===== config.mk =====
export PLATFORM = asap7
export DESIGN_NAME = hex7seg_scan
export DESIGN_NICKNAME = d
export VERILOG_FILES = /design/src/rtl/seg7_pkg.sv /design/src/rtl/seg7_decode.sv /design/src/rtl/hex7seg_scan.sv
export SDC_FILE = /design/constraint.sdc
export NUM_CORES = 1
export LEC_CHECK = 0
export ABC_AREA = 1
export BUFFER_PORTS_ARGS = -buffer_cell BUFx3_ASAP7_75t_R
export CORE_MARGIN = 2.5
export CORE_UTILIZATION = 62
export CORNER = BC
export CTS_BUF_LIST = BUFx16f_ASAP7_75t_R
export DETAILED_ROUTE_END_ITERATION = 16
export PLACE_DENSITY = 0.88
export SKIP_CTS_REPAIR_TIMING = 1
export SLEW_MARGIN = 20
export SYNTH_ARGS = -nofsm -noshare
export SYNTH_HDL_FRONTEND = slang
export SYNTH_SLANG_ARGS = --single-unit

===== constraint.sdc =====
# times in ps, capacitances in fF
create_clock -name clk -period 450 [get_ports clk]
set_clock_uncertainty 15 [all_clocks]
set_input_delay 90 -clock clk [delete_from_list [all_inputs] [get_ports clk]]
set_output_delay 90 -clock clk [all_outputs]
set_load 5 [all_outputs]

===== src/rtl/seg7_pkg.sv =====
// seg7_pkg: shared definitions for the seven-segment display path.
// Segment vectors are active-low and ordered {a,b,c,d,e,f,g} from bit 6 down to bit 0.
package seg7_pkg;

    // Bit position of each segment inside a seg[6:0] vector.
    typedef enum logic [2:0] {
        SEG_G = 3'd0,
        SEG_F = 3'd1,
        SEG_E = 3'd2,
        SEG_D = 3'd3,
        SEG_C = 3'd4,
        SEG_B = 3'd5,
        SEG_A = 3'd6
    } seg_pos_e;

    // All segments dark.
    localparam logic [6:0] SEG_OFF = 7'h7F;

    // Hex glyphs, a lit segment is 0.
    localparam logic [6:0] GLYPH_0 = 7'h01;
    localparam logic [6:0] GLYPH_1 = 7'h4F;
    localparam logic [6:0] GLYPH_2 = 7'h12;
    localparam logic [6:0] GLYPH_3 = 7'h06;
    localparam logic [6:0] GLYPH_4 = 7'h4C;
    localparam logic [6:0] GLYPH_5 = 7'h24;
    localparam logic [6:0] GLYPH_6 = 7'h20;
    localparam logic [6:0] GLYPH_7 = 7'h0F;
    localparam logic [6:0] GLYPH_8 = 7'h00;
    localparam logic [6:0] GLYPH_9 = 7'h04;
    localparam logic [6:0] GLYPH_A = 7'h08;
    localparam logic [6:0] GLYPH_B = 7'h60;
    localparam logic [6:0] GLYPH_C = 7'h31;
    localparam logic [6:0] GLYPH_D = 7'h42;
    localparam logic [6:0] GLYPH_E = 7'h30;
    localparam logic [6:0] GLYPH_F = 7'h38;

endpackage


===== src/rtl/seg7_decode.sv =====
// seg7_decode: purely combinational hex nibble to active-low segment decoder.
module seg7_decode (
    input  logic [3:0] nibble,
    output logic [6:0] seg
);
    import seg7_pkg::*;

    // Map the nibble onto its glyph; the default keeps the output defined on X.
    always_comb begin
        seg = SEG_OFF;
        case (nibble)
            4'h0: seg = GLYPH_0;
            4'h1: seg = GLYPH_1;
            4'h2: seg = GLYPH_2;
            4'h3: seg = GLYPH_3;
            4'h4: seg = GLYPH_4;
            4'h5: seg = GLYPH_5;
            4'h6: seg = GLYPH_6;
            4'h7: seg = GLYPH_7;
            4'h8: seg = GLYPH_8;
            4'h9: seg = GLYPH_9;
            4'hA: seg = GLYPH_A;
            4'hB: seg = GLYPH_B;
            4'hC: seg = GLYPH_C;
            4'hD: seg = GLYPH_D;
            4'hE: seg = GLYPH_E;
            4'hF: seg = GLYPH_F;
            default: seg = SEG_OFF;
        endcase
    end

endmodule


===== src/rtl/hex7seg_scan.sv =====
// hex7seg_scan: multiplexed hex display driver. Inputs are captured into a
// shadow register on load; everything shown is derived from that shadow so a
// scan never mixes old and new data. Outputs are registered one cycle behind
// the scan index.
module hex7seg_scan #(
    parameter int NUM_DIGITS  = 4,
    parameter int REFRESH_DIV = 100000,
    parameter bit LZ_BLANK    = 1'b0
) (
    input  logic                      clk,
    input  logic                      reset,
    input  logic [4*NUM_DIGITS-1:0]   value,
    input  logic [NUM_DIGITS-1:0]     dp_in,
    input  logic [NUM_DIGITS-1:0]     digit_en,
    input  logic                      load,
    output logic [6:0]                seg,
    output logic                      dp,
    output logic [NUM_DIGITS-1:0]     an,
    output logic                      frame_tick
);
    import seg7_pkg::*;

    localparam int CNT_W = (REFRESH_DIV > 1) ? $clog2(REFRESH_DIV) : 1;
    localparam int IDX_W = (NUM_DIGITS > 1) ? $clog2(NUM_DIGITS) : 1;
    localparam logic [CNT_W-1:0] CNT_LAST = CNT_W'(REFRESH_DIV - 1);
    localparam logic [IDX_W-1:0] IDX_LAST = IDX_W'(NUM_DIGITS - 1);

    // Scan state
    logic [CNT_W-1:0]        cnt_q, cnt_d;
    logic [IDX_W-1:0]        idx_q, idx_d;
    logic                    frame_wrap_q, frame_wrap_d;
    logic                    cnt_wrap;

    // Shadow copy of the display contents
    logic [4*NUM_DIGITS-1:0] shadow_value_q, shadow_value_d;
    logic [NUM_DIGITS-1:0]   shadow_dp_q, shadow_dp_d;
    logic [NUM_DIGITS-1:0]   shadow_en_q, shadow_en_d;

    // Currently selected digit
    logic [3:0]              cur_nibble;
    logic                    cur_en;
    logic                    cur_dp;
    logic                    cur_blank;
    logic [NUM_DIGITS-1:0]   cur_an_low;
    logic [NUM_DIGITS-1:0]   lz_mask;
    logic [6:0]              decoded_seg;

    // Registered outputs
    logic [6:0]              seg_q, seg_d;
    logic                    dp_q, dp_d;
    logic [NUM_DIGITS-1:0]   an_q, an_d;
    logic                    frame_tick_q, frame_tick_d;

    // Refresh counter and digit index; the index steps only when the counter wraps.
    always_comb begin
        cnt_wrap     = (cnt_q == CNT_LAST);
        cnt_d        = cnt_wrap ? '0 : cnt_q + CNT_W'(1);
        idx_d        = idx_q;
        if (cnt_wrap) begin
            idx_d = (idx_q == IDX_LAST) ? '0 : idx_q + IDX_W'(1);
        end
        frame_wrap_d = cnt_wrap && (idx_q == IDX_LAST);
    end

    // Shadow register captures the whole display image on load and holds otherwise.
    always_comb begin
        shadow_value_d = shadow_value_q;
        shadow_dp_d    = shadow_dp_q;
        shadow_en_d    = shadow_en_q;
        if (load) begin
            shadow_value_d = value;
            shadow_dp_d    = dp_in;
            shadow_en_d    = digit_en;
        end
    end

    // Leading-zero mask: digit i (never digit 0) is blanked when it and every higher nibble are zero.
    always_comb begin
        logic upper_zero;
        upper_zero = 1'b1;
        lz_mask    = '0;
        for (int i = NUM_DIGITS - 1; i >= 0; i--) begin
            upper_zero = upper_zero && (shadow_value_q[4*i +: 4] == 4'h0);
            lz_mask[i] = LZ_BLANK && (i != 0) && upper_zero;
        end
    end

    // Select the shadow fields of the current digit and build its one-hot-low anode pattern.
    always_comb begin
        cur_nibble = 4'h0;
        cur_en     = 1'b0;
        cur_dp     = 1'b0;
        cur_blank  = 1'b0;
        cur_an_low = '1;
        for (int i = 0; i < NUM_DIGITS; i++) begin
            if (idx_q == IDX_W'(i)) begin
                cur_nibble    = shadow_value_q[4*i +: 4];
                cur_en        = shadow_en_q[i];
                cur_dp        = shadow_dp_q[i];
                cur_blank     = lz_mask[i];
                cur_an_low[i] = 1'b0;
            end
        end
    end

    seg7_decode u_decode (
        .nibble (cur_nibble),
        .seg    (decoded_seg)
    );

    // Next output image: a disabled digit is fully dark, a blanked digit keeps its anode and dp.
    always_comb begin
        seg_d        = SEG_OFF;
        dp_d         = 1'b1;
        an_d         = '1;
        frame_tick_d = frame_wrap_q;
        if (cur_en) begin
            an_d  = cur_an_low;
            dp_d  = ~cur_dp;
            seg_d = cur_blank ? SEG_OFF : decoded_seg;
        end
    end

    // All state updates; reset wins over load and counting.
    always_ff @(posedge clk) begin
        if (reset) begin
            cnt_q          <= '0;
            idx_q          <= '0;
            frame_wrap_q   <= 1'b0;
            shadow_value_q <= '0;
            shadow_dp_q    <= '0;
            shadow_en_q    <= '0;
            seg_q          <= SEG_OFF;
            dp_q           <= 1'b1;
            an_q           <= '1;
            frame_tick_q   <= 1'b0;
        end else begin
            cnt_q          <= cnt_d;
            idx_q          <= idx_d;
            frame_wrap_q   <= frame_wrap_d;
            shadow_value_q <= shadow_value_d;
            shadow_dp_q    <= shadow_dp_d;
            shadow_en_q    <= shadow_en_d;
            seg_q          <= seg_d;
            dp_q           <= dp_d;
            an_q           <= an_d;
            frame_tick_q   <= frame_tick_d;
        end
    end

    assign seg        = seg_q;
    assign dp         = dp_q;
    assign an         = an_q;
    assign frame_tick = frame_tick_q;

endmodule


==> run metrics, run 1 <==
synth warn 1; sequential area share after synthesis 0.4076; leak pwr 0.03042 uW; Hold WS 18.38 ps; DRT Pass-1 Iters 3; clock slew at the register clock pins of the worst setup and hold paths 7 ps; antenna-violating nets left 0; Slew @ Worst Pin 219.8 ps; Worst EP required 459 ps; hpwl dp 546.3 microns; status finished, final reports clean; power density over the cells 11140 nW/um^2; vias in the first global route 2530; CTS Buf Count 9; P_sw 124.1 uW; Combinational Power Share 0.097; CP arrival 284 ps; Synth Register Bits 57; min Tclk post-route 274.3 ps; Via density 6.228; WHS Path Cells 1; Critical Path End Type flop; grt ovf 0; DRT Wirelength 725 microns; Avg Cell Area, Syn 0.1243 sq um; global-route wire length before repair 1.211 mm; Mapped Cells 328; Critical Path Fanout Max 11; Hold Fails Final Rpt 0; reg2reg start idx_q[1]$_SDFFE_PP0P_; Sw Ratio 0.2317; clk sinks 57; Tightest Hold Check Type flop to flop; Fmax 3645 MHz; Syn-to-layout area delta 17.95%; Slew Limit Fails 0; Hold Startpoint frame_tick_d$_SDFF_PP0_; average wire per standard cell 1.686 microns; initial core utilization 0.6473; row cnt 29; sequential share of power 0.385; Layout Utilization 0.7635; Syn Nets 355; clock share of power 0.518; GRT Total Usage 0.05295; Peak VDD IR 0.004192 V; reg2reg path depth 8; Die Ht 13.11 microns; endpoints failing setup 0; Post-Syn Area 40.78 sq um; maximum clock path buffer count 2; reg-to-reg endpoint seg[3]$_SDFF_PP1_; slack of the critical path 175.7 ps; share of post-route cells with drive strength above 1 0.2876; Hold Path End frame_tick$_SDFF_PP0_; Max-slew headroom 0.3132; Cell Int Power 411.7 uW; # IOs 40; commonest non-fill, non-tap cells in the layout 57 x DFFHQNx1, 52 x INVx1, 51 x NAND2x1; RSZ-0062 raised after global routing no; CTS tree done; pre-CTS WS 164.9 ps; fill cell count 325; die extent in x 13.11 microns; CTS Root Cell BUFx16f; final net count 394; largest net degree at the start of global routing 39; n_diodes 0; total core area 63.00 sq um; CTS H-tree lvls 3; via count 2678; drc violations 0; die area 171.9 sq um; setup TNS 0 ps; gp weighted congestion 0.5748; most common cell after layout, fill and taps aside DFFHQNx1; Port Buffers 39; initial DRC count 54; Synth cell types 28; Clock Latency Late Sink 37 ps; maxcap violations 0; post-route clock period utilization 0.6096; reg2reg setup slack 176 ps; WS Path Type flop to flop; CP Launch Type flop
-- Yosys cell counts --
library cell,instances,area share
AND2x2,7,0.015
AND3x1,15,0.032
AND4x1,3,0.0075
AO21x1,10,0.021
AO221x1,1,0.0036
AO22x1,2,0.0064
AOI21x1,15,0.043
BUFx12f,1,0.0064
BUFx2,9,0.016
BUFx6f,1,0.0036
DFFHQNx1,57,0.41
INVx1,50,0.054
INVx2,4,0.0057
INVx3,1,0.0018
INVx4,1,0.0021
NAND2x1,51,0.11
NAND2x2,1,0.0036
NAND3x1,5,0.020
NOR2x1,34,0.073
NOR2x2,1,0.0036
NOR3x1,1,0.0039
OA211x2,14,0.040
OA21x2,21,0.053
OAI21x1,16,0.046
OAI22x1,1,0.0036
OR2x2,1,0.0021
OR4x1,2,0.0050
XOR2x2,3,0.012
-- through the flow --
| stage | std cells | instance area (sq um) | total power [uW] |
|---|---|---|---|
| floorplan | 328 | 40.78 | 249.6 |
| global placement | 414 | 44.82 | 261.3 |
| detailed placement | 414 | 44.82 | 261.9 |
| CTS | 430 | 48.10 | 537.4 |
| global route | 430 | 48.10 | 548.5 |
| finish | 430 | 48.10 | 535.8 |
-- power by group through the flow --
stage	Clock [uW]	Combinational, uW	Sequential, uW
final	277	52.1	206
after global routing	287	54.8	206
after global placement	0	51.3	210
after CTS	279	52.3	206
after floorplan	0	40.2	209
after detailed placement	0	51.9	210
-- flip-flops by register name (all words and copies together), names as in the netlist --
name	flops
dp	1
shadow_value_q	16
cnt_q	17
seg	7
shadow_en_q	4
frame_tick_d	1
idx_q	2
frame_tick	1
an	4
shadow_dp_q	4
-- cell families after synthesis --
family	synth area share
buf+inv	0.08938
simple gates	0.2749
compound gates	0.2163
xor+xnor	0.01180
flops	0.4076
-- metal layers --
layer	wire, microns	global-route usage	vias to the layer above	share of wire
M7	0	0	-	0
M6	0	0	0	0
M5	24	0.01995	0	0.033
M4	89	0.02882	25	0.12
M3	289	0.08386	141	0.40
M2	321	0.1287	1384	0.44
M1	-	-	1128	-
-- area by class of cell --
type | instances | area (sq um) | share of cell area
Multi-Input combinational cell | 204 | 20.51 | 0.4265
Sequential cell | 57 | 16.62 | 0.3456
Timing Repair Buffer | 39 | 3.412 | 0.07093
Clock buffer | 9 | 2.887 | 0.06002
Inverter | 56 | 2.581 | 0.05365
Tap cell | 58 | 1.691 | 0.03516
Clock inverter | 7 | 0.3937 | 0.008184
-- critical path: stages, from the launching register on --
cell,delay (ps)
DFFHQNx1,79
NOR2x2,38
INVx1,17
OAI21x1,12
OAI21x1,38
INVx3,18
OAI21x1,18
NOR2x1,14
OAI21x1,10
-- worst max path at each step --
stage,start,endpoint,slack (ps)
2_1_floorplan,reset,dp$_SDFF_PP1_,219
3_3_place_gp,reset,dp$_SDFF_PP1_,169
3_5_place_dp,reset,dp$_SDFF_PP1_,165
4_1_cts,idx_q[1]$_SDFFE_PP0P_,seg[3]$_SDFF_PP1_,176
5_1_grt,idx_q[1]$_SDFFE_PP0P_,seg[3]$_SDFF_PP1_,163
6_report,idx_q[1]$_SDFFE_PP0P_,seg[3]$_SDFF_PP1_,176
Note: power is estimated with default switching activity, not from simulation.
==> inputs of run 2 (changes only) <==
--- a/config.mk
+++ b/config.mk
@@ -8,11 +8,11 @@
 export ABC_AREA = 1
 export BUFFER_PORTS_ARGS = -buffer_cell BUFx3_ASAP7_75t_R
 export CORE_MARGIN = 2.5
-export CORE_UTILIZATION = 62
+export CORE_UTILIZATION = 52
 export CORNER = BC
 export CTS_BUF_LIST = BUFx16f_ASAP7_75t_R
 export DETAILED_ROUTE_END_ITERATION = 16
-export PLACE_DENSITY = 0.88
+export PLACE_DENSITY = 0.79
 export SKIP_CTS_REPAIR_TIMING = 1
 export SLEW_MARGIN = 20
 export SYNTH_ARGS = -nofsm -noshare
==> constraint.sdc (replaced) <==
# times in ps, capacitances in fF
create_clock -name clk -period 240 [get_ports clk]
set_clock_uncertainty 15 [all_clocks]
set_input_delay 48 -clock clk [delete_from_list [all_inputs] [get_ports clk]]
set_output_delay 48 -clock clk [all_outputs]
set_load 5 [all_outputs]
==> run 2 against run 1 <==
Net effect:
- core utilization decreased by 12 points
- die area rose by 12%
- register-to-register slack lost 160 ps
- critical endpoint is now dp$_SDFF_PP1_
- clock-buffer cell count unchanged
- clock power is 81% higher
==> run metrics, run 2 (same netlist as run 1, synthesis figures left out) <==
status finished, final reports clean (unchanged); storage element area 16.65 sq um (was 16.62 sq um); Max-slew headroom 0.7038 (was 0.3132); DRT Wirelength 722 microns (was 725 microns); Fmax 4444 MHz (was 3645 MHz); drc violations 0 (unchanged); leak pwr 0.03126 uW (was 0.03042 uW); peak per-stage delay on the critical path 55 ps (was 79 ps); Hold WS 8.036 ps (was 18.38 ps); max FFs per register 17 (unchanged); Top delay family on crit path compound AO/OA/AOI/OAI gates (was flip-flops); setup TNS 0 ps (unchanged); hpwl dp 573.5 microns (was 546.3 microns); average wire per standard cell 1.637 microns (was 1.686 microns); CTS Buf Count 9 (unchanged); wire length on M3 315 microns (was 289 microns); # IOs 40 (unchanged); antenna-violating nets left 0 (unchanged); share of post-route cells with drive strength above 1 0.3024 (was 0.2876); power density over the cells 20230 nW/um^2 (was 11140 nW/um^2); Critical Path End Type flop (unchanged); largest net degree at the start of global routing 39 (unchanged); clock slew at the register clock pins of the worst setup and hold paths 7 ps (about the same); commonest non-fill, non-tap cells in the layout 55 x DFFHQNx1, 52 x INVx1, 51 x NAND2x1 (was 57 x DFFHQNx1, 52 x INVx1, 51 x NAND2x1); die extent in x 13.86 microns (was 13.11 microns); Worst EP required 249 ps (was 459 ps); WS Path Type flop to flop (unchanged); Clock Latency Late Sink 36 ps (was 37 ps); Port Buffers 39 (unchanged); initial core utilization 0.5362 (was 0.6473); DRT Pass-1 Iters 3 (unchanged); CTS tree done (unchanged); clk sinks 57 (unchanged); endpoints failing setup 0 (unchanged); RSZ-0062 raised after global routing no (unchanged); Reg with most FFs cnt_q (unchanged); total core area 76.05 sq um (was 63.00 sq um); grt ovf 0 (unchanged); most common cell after layout, fill and taps aside DFFHQNx1 (unchanged); post-route clock period utilization 0.9375 (was 0.6096); via count 2588 (was 2678); CP arrival 234 ps (was 284 ps); GRT Total Usage 0.04765 (was 0.05295); M2 WL 299 microns (was 321 microns); slowest stage cell, crit path DFFHQNx2 (was DFFHQNx1); CP Launch Type flop (unchanged); worst-path cell chain BUFx3, NAND2x2, INVx2, AO22x1, OAI21x1, INVx2, OAI21x1, AO21x1 (was NOR2x2, INVx1, OAI21x1, OAI21x1, INVx3, OAI21x1, NOR2x1, OAI21x1); die area 192.0 sq um (was 171.9 sq um); Slew @ Worst Pin 94.77 ps (was 219.8 ps); worst path buffer plus inverter count 3 (was 2); gp weighted congestion 0.5554 (was 0.5748); Die Ht 13.86 microns (was 13.11 microns); Layout Utilization 0.6419 (was 0.7635); initial DRC count 37 (was 54); Tightest Hold Check Type input pin to flop (was flop to flop); vias in the first global route 2487 (was 2530); Peak VDD IR 0.008320 V (was 0.004192 V); fill cell count 429 (was 325); multi-input logic area 20.51 sq um (unchanged); global-route wire length before repair 1.191 mm (was 1.211 mm); Syn-to-layout area delta 19.70% (was 17.95%); Via density 5.868 (was 6.228); slack of the critical path 15.00 ps (was 175.7 ps); pre-CTS WS 7.491 ps (was 164.9 ps); CTS Root Cell BUFx16f (unchanged); M4 routed WL 66 microns (was 89 microns); row cnt 32 (was 29); n_diodes 0 (unchanged); Hold Fails Final Rpt 0 (unchanged); maximum clock path buffer count 2 (unchanged); Critical Path Fanout Max 7 (was 11); min Tclk post-route 225.0 ps (was 274.3 ps); CTS H-tree lvls 3 (unchanged); maxcap violations 0 (unchanged); total power 987.5 uW (was 535.8 uW); final net count 402 (was 394); Slew Limit Fails 0 (unchanged)
==> run 2: cell types whose count changed in the layout (fill, tap and decap cells not counted), sizes merged <==
cell	before	now
BUF	48	56
INV	63	60
==> run 2: report_power, final <==
part / total, uW / internal, uW / switching (uW)
Combinational: 98.3 / 47.0 / 51.3
Clock: 502 / 343 / 159
Sequential: 387 / 378 / 9.22
Total: 988 / 768 / 220
==> run 2: path summary, 6_finish.rpt <==
| check | start | end | slack [ps] | depth (start not counted) |
|---|---|---|---|---|
| worst max register to register | idx_q[0]$_SDFFE_PP0P_ | dp$_SDFF_PP1_ | 15 | 8 |
| worst max-delay path | idx_q[0]$_SDFFE_PP0P_ | dp$_SDFF_PP1_ | 15 | 8 |
| worst min-delay path | reset | frame_tick$_SDFF_PP0_ | 8 | 2 |
| worst min register to register | frame_tick_d$_SDFF_PP0_ | frame_tick$_SDFF_PP0_ | 19 | 1 |
==> run 2: worst register-to-register path: stages (launching register included) <==
cell	delay (ps)
DFFHQNx2	55
BUFx3	26
NAND2x2	14
INVx2	11
AO22x1	22
OAI21x1	23
INVx2	24
OAI21x1	10
AO21x1	13
==> run 2: layout make-up <==
cell class | instances | area share
multi-input cells | 204 | 0.4203
clock buffers | 9 | 0.05914
well taps | 64 | 0.03823
clock inverters | 4 | 0.004182
inverters | 56 | 0.05287
repair buffers | 47 | 0.08423
flip-flops and latches | 57 | 0.3411
==> run 2: metal layers <==
layer,vias up,share of wire,track usage
M3,92,0.44,0.08220
M5,2,0.055,0.02486
M4,34,0.091,0.02013
M7,-,0,0
M2,1319,0.41,0.1074
M6,0,0,0
M1,1141,-,-
==> run 2: stage by stage <==
step / instance area, sq um / std cells
2_1_floorplan: 40.78 / 328
3_3_place_gp: 45.69 / 428
3_5_place_dp: 45.69 / 428
4_1_cts: 48.78 / 441
5_1_grt: 48.81 / 441
6_report: 48.81 / 441
==> inputs of run 3 (changes only) <==
==> constraint.sdc (replaced) <==
# times in ps, capacitances in fF
create_clock -name clk -period 240 [get_ports clk]
set_clock_uncertainty 15 [all_clocks]
set_input_delay 24 -clock clk [delete_from_list [all_inputs] [get_ports clk]]
set_output_delay 24 -clock clk [all_outputs]
set_load 5 [all_outputs]
==> run 3 against run 2 <==
Net effect:
- wire length increased by 3.9%
- sequential cell count unchanged
- sequential share of layout area decreased by 1.9 points
- worst setup slack got worse by 3.0 ps
- clock-buffer cell count unchanged
- core utilization increased by 3.8 points
==> run metrics, run 3 (same netlist as run 1, synthesis figures left out) <==
total core area 76.05 sq um (unchanged); hpwl dp 575.2 microns (was 573.5 microns); CP arrival 237 ps (was 234 ps); Post-Place Cell Area 45.87 sq um (was 45.69 sq um); Reg with most FFs cnt_q (unchanged); clock share of power 0.509 (about the same); Critical Path Fanout Max 10 (was 7); CTS Buf Count 9 (unchanged); clock slew at the register clock pins of the worst setup and hold paths 8 ps (was 7 ps); Combinational Power Share 0.110 (was 0.100); largest net degree at the start of global routing 39 (unchanged); maximum clock path buffer count 2 (unchanged); # IOs 40 (unchanged); Clock Latency Late Sink 36 ps (about the same); Cell Int Power 780.9 uW (was 767.5 uW); post-route clock period utilization 0.9499 (was 0.9375); Tightest Hold Check Type input pin to flop (unchanged); RSZ-0062 raised after global routing no (unchanged); global-route wire length before repair 1.224 mm (was 1.191 mm); Via density 5.788 (was 5.868); DRT Pass-1 Iters 4 (was 3); antenna-violating nets left 0 (unchanged); worst-path cell chain NOR2x2, INVx1, OAI21x1, OAI21x1, INVx3, OAI21x1, NOR2x1, OAI21x1 (was BUFx3, NAND2x2, INVx2, AO22x1, OAI21x1, INVx2, OAI21x1, AO21x1); drc violations 0 (unchanged); M4 routed WL 59 microns (was 66 microns); Hold Fails Final Rpt 0 (unchanged); endpoints failing setup 0 (unchanged); average wire per standard cell 1.563 microns (was 1.637 microns); vias in the first global route 2628 (was 2487); share of post-route cells with drive strength above 1 0.3678 (was 0.3024); status finished, final reports clean (unchanged); M2 WL 322 microns (was 299 microns); CTS Root Cell BUFx16f (unchanged); min Tclk post-route 228.0 ps (was 225.0 ps); total power 1015 uW (was 987.5 uW); CP dominant cell by count OAI21x1; slowest stage cell, crit path DFFHQNx1 (was DFFHQNx2); Syn-to-layout area delta 26.71% (was 19.70%); final instance area 51.67 sq um (was 48.81 sq um); grt ovf 0 (unchanged); die extent in x 13.86 microns (unchanged); Fmax 4386 MHz (was 4444 MHz); CTS H-tree lvls 3 (unchanged); sequential share of power 0.381 (was 0.392); Peak VDD IR 0.006797 V (was 0.008320 V); DRT Wirelength 750 microns (was 722 microns); placed insts 430 (was 428); max FFs per register 17 (unchanged); Port Buffers 39 (unchanged); leak pwr 0.03306 uW (was 0.03126 uW); Max-slew headroom 0.7335 (was 0.7038); commonest non-fill, non-tap cells in the layout 56 x DFFHQNx1, 51 x INVx1, 51 x NAND2x1 (was 55 x DFFHQNx1, 52 x INVx1, 51 x NAND2x1); final net count 439 (was 402); maxcap violations 0 (unchanged); power density over the cells 19640 nW/um^2 (was 20230 nW/um^2); Slew @ Worst Pin 85.29 ps (was 94.77 ps); Worst EP required 249 ps (about the same); fill cell count 404 (was 429); setup TNS 0 ps (unchanged); worst path buffer plus inverter count 2 (was 3); CP Launch Type flop (unchanged); n_diodes 0 (unchanged); clk sinks 57 (unchanged); Top delay family on crit path compound AO/OA/AOI/OAI gates (unchanged); initial core utilization 0.5362 (unchanged); initial DRC count 38 (was 37); Non-Filler Instances 480 (was 441); gp weighted congestion 0.5445 (was 0.5554); wire length on M3 328 microns (was 315 microns); Sw Ratio 0.2305 (was 0.2228); row cnt 32 (unchanged); Slew Limit Fails 0 (unchanged); most common cell after layout, fill and taps aside DFFHQNx1 (unchanged); die area 192.0 sq um (unchanged); CTS tree done (unchanged); via count 2778 (was 2588); P_sw 234.0 uW (was 220.0 uW); Die Ht 13.86 microns (unchanged); peak per-stage delay on the critical path 58 ps (was 55 ps); WS Path Type flop to flop (unchanged); GRT Total Usage 0.04874 (was 0.04765); Critical Path End Type flop (unchanged)
run 3: changes by cell type in the layout (fill, tap and decap cells not counted):
cell / delta
BUFx2: +35
BUFx3: +2
DFFHQNx2: -1
INVx2: +2
INVx1: -1
DFFHQNx1: +1
INVx3: +1
run 3: worst register-to-register path, delay by kind of cell (launching register included):
family          cells  stage delay, ps
compound gates      4              68
buf+inv             2              33
flops               1              58
simple gates        2              42
run 3: through the flow:
step / setup WS (ps) / hold slack, ps / util
2_1_floorplan: 25.47 / 14.12 / -
3_3_place_gp: 8.140 / 17.97 / 0.6031
3_5_place_dp: 5.531 / 18.15 / 0.6031
4_1_cts: 5.086 / -17.99 / 0.6457
5_1_grt: 1.200 / 0.4689 / 0.6794
6_report: 12.03 / 0.9108 / 0.6794
run 3: worst paths after layout:
check / start / end / slack (ps) / depth (start not counted)
min reg2reg: frame_tick_d$_SDFF_PP0_ / frame_tick$_SDFF_PP0_ / 19 / 1
min: value[0] / shadow_value_q[0]$_SDFFE_PP0P_ / 0.9 / 3
max reg2reg: idx_q[0]$_SDFFE_PP0P_ / seg[3]$_SDFF_PP1_ / 12 / 8
max: idx_q[0]$_SDFFE_PP0P_ / seg[3]$_SDFF_PP1_ / 12 / 8
run 3: routing by layer:
metal / vias to the layer above / GRT usage / part of all wire
M6: 0 / 0 / 0
M4: 31 / 0.02237 / 0.079
M3: 96 / 0.08375 / 0.44
M1: 1217 / - / -
M5: 2 / 0.02134 / 0.052
M2: 1432 / 0.1121 / 0.43
M7: - / 0 / 0
run 3: power groups by stage:
| stage | Combinational [uW] | Clock (uW) | Sequential, uW |
|---|---|---|---|
| floorplan | 75.3 | 0 | 393 |
| global placement | 98.5 | 0 | 394 |
| detailed placement | 99.0 | 0 | 394 |
| CTS | 99.5 | 519 | 387 |
| global route | 117 | 535 | 387 |
| finish | 112 | 516 | 387 |
run 3: final cells by class:
class	instances	area, sq um	area share
timing repair buffer	84	6.838	0.1323
inverter	56	2.581	0.04994
clock buffer	9	2.887	0.05587
multi-input combinational	204	20.51	0.3970
clock inverter	6	0.3499	0.006772
sequential	57	16.64	0.3220
tap	64	1.866	0.03612
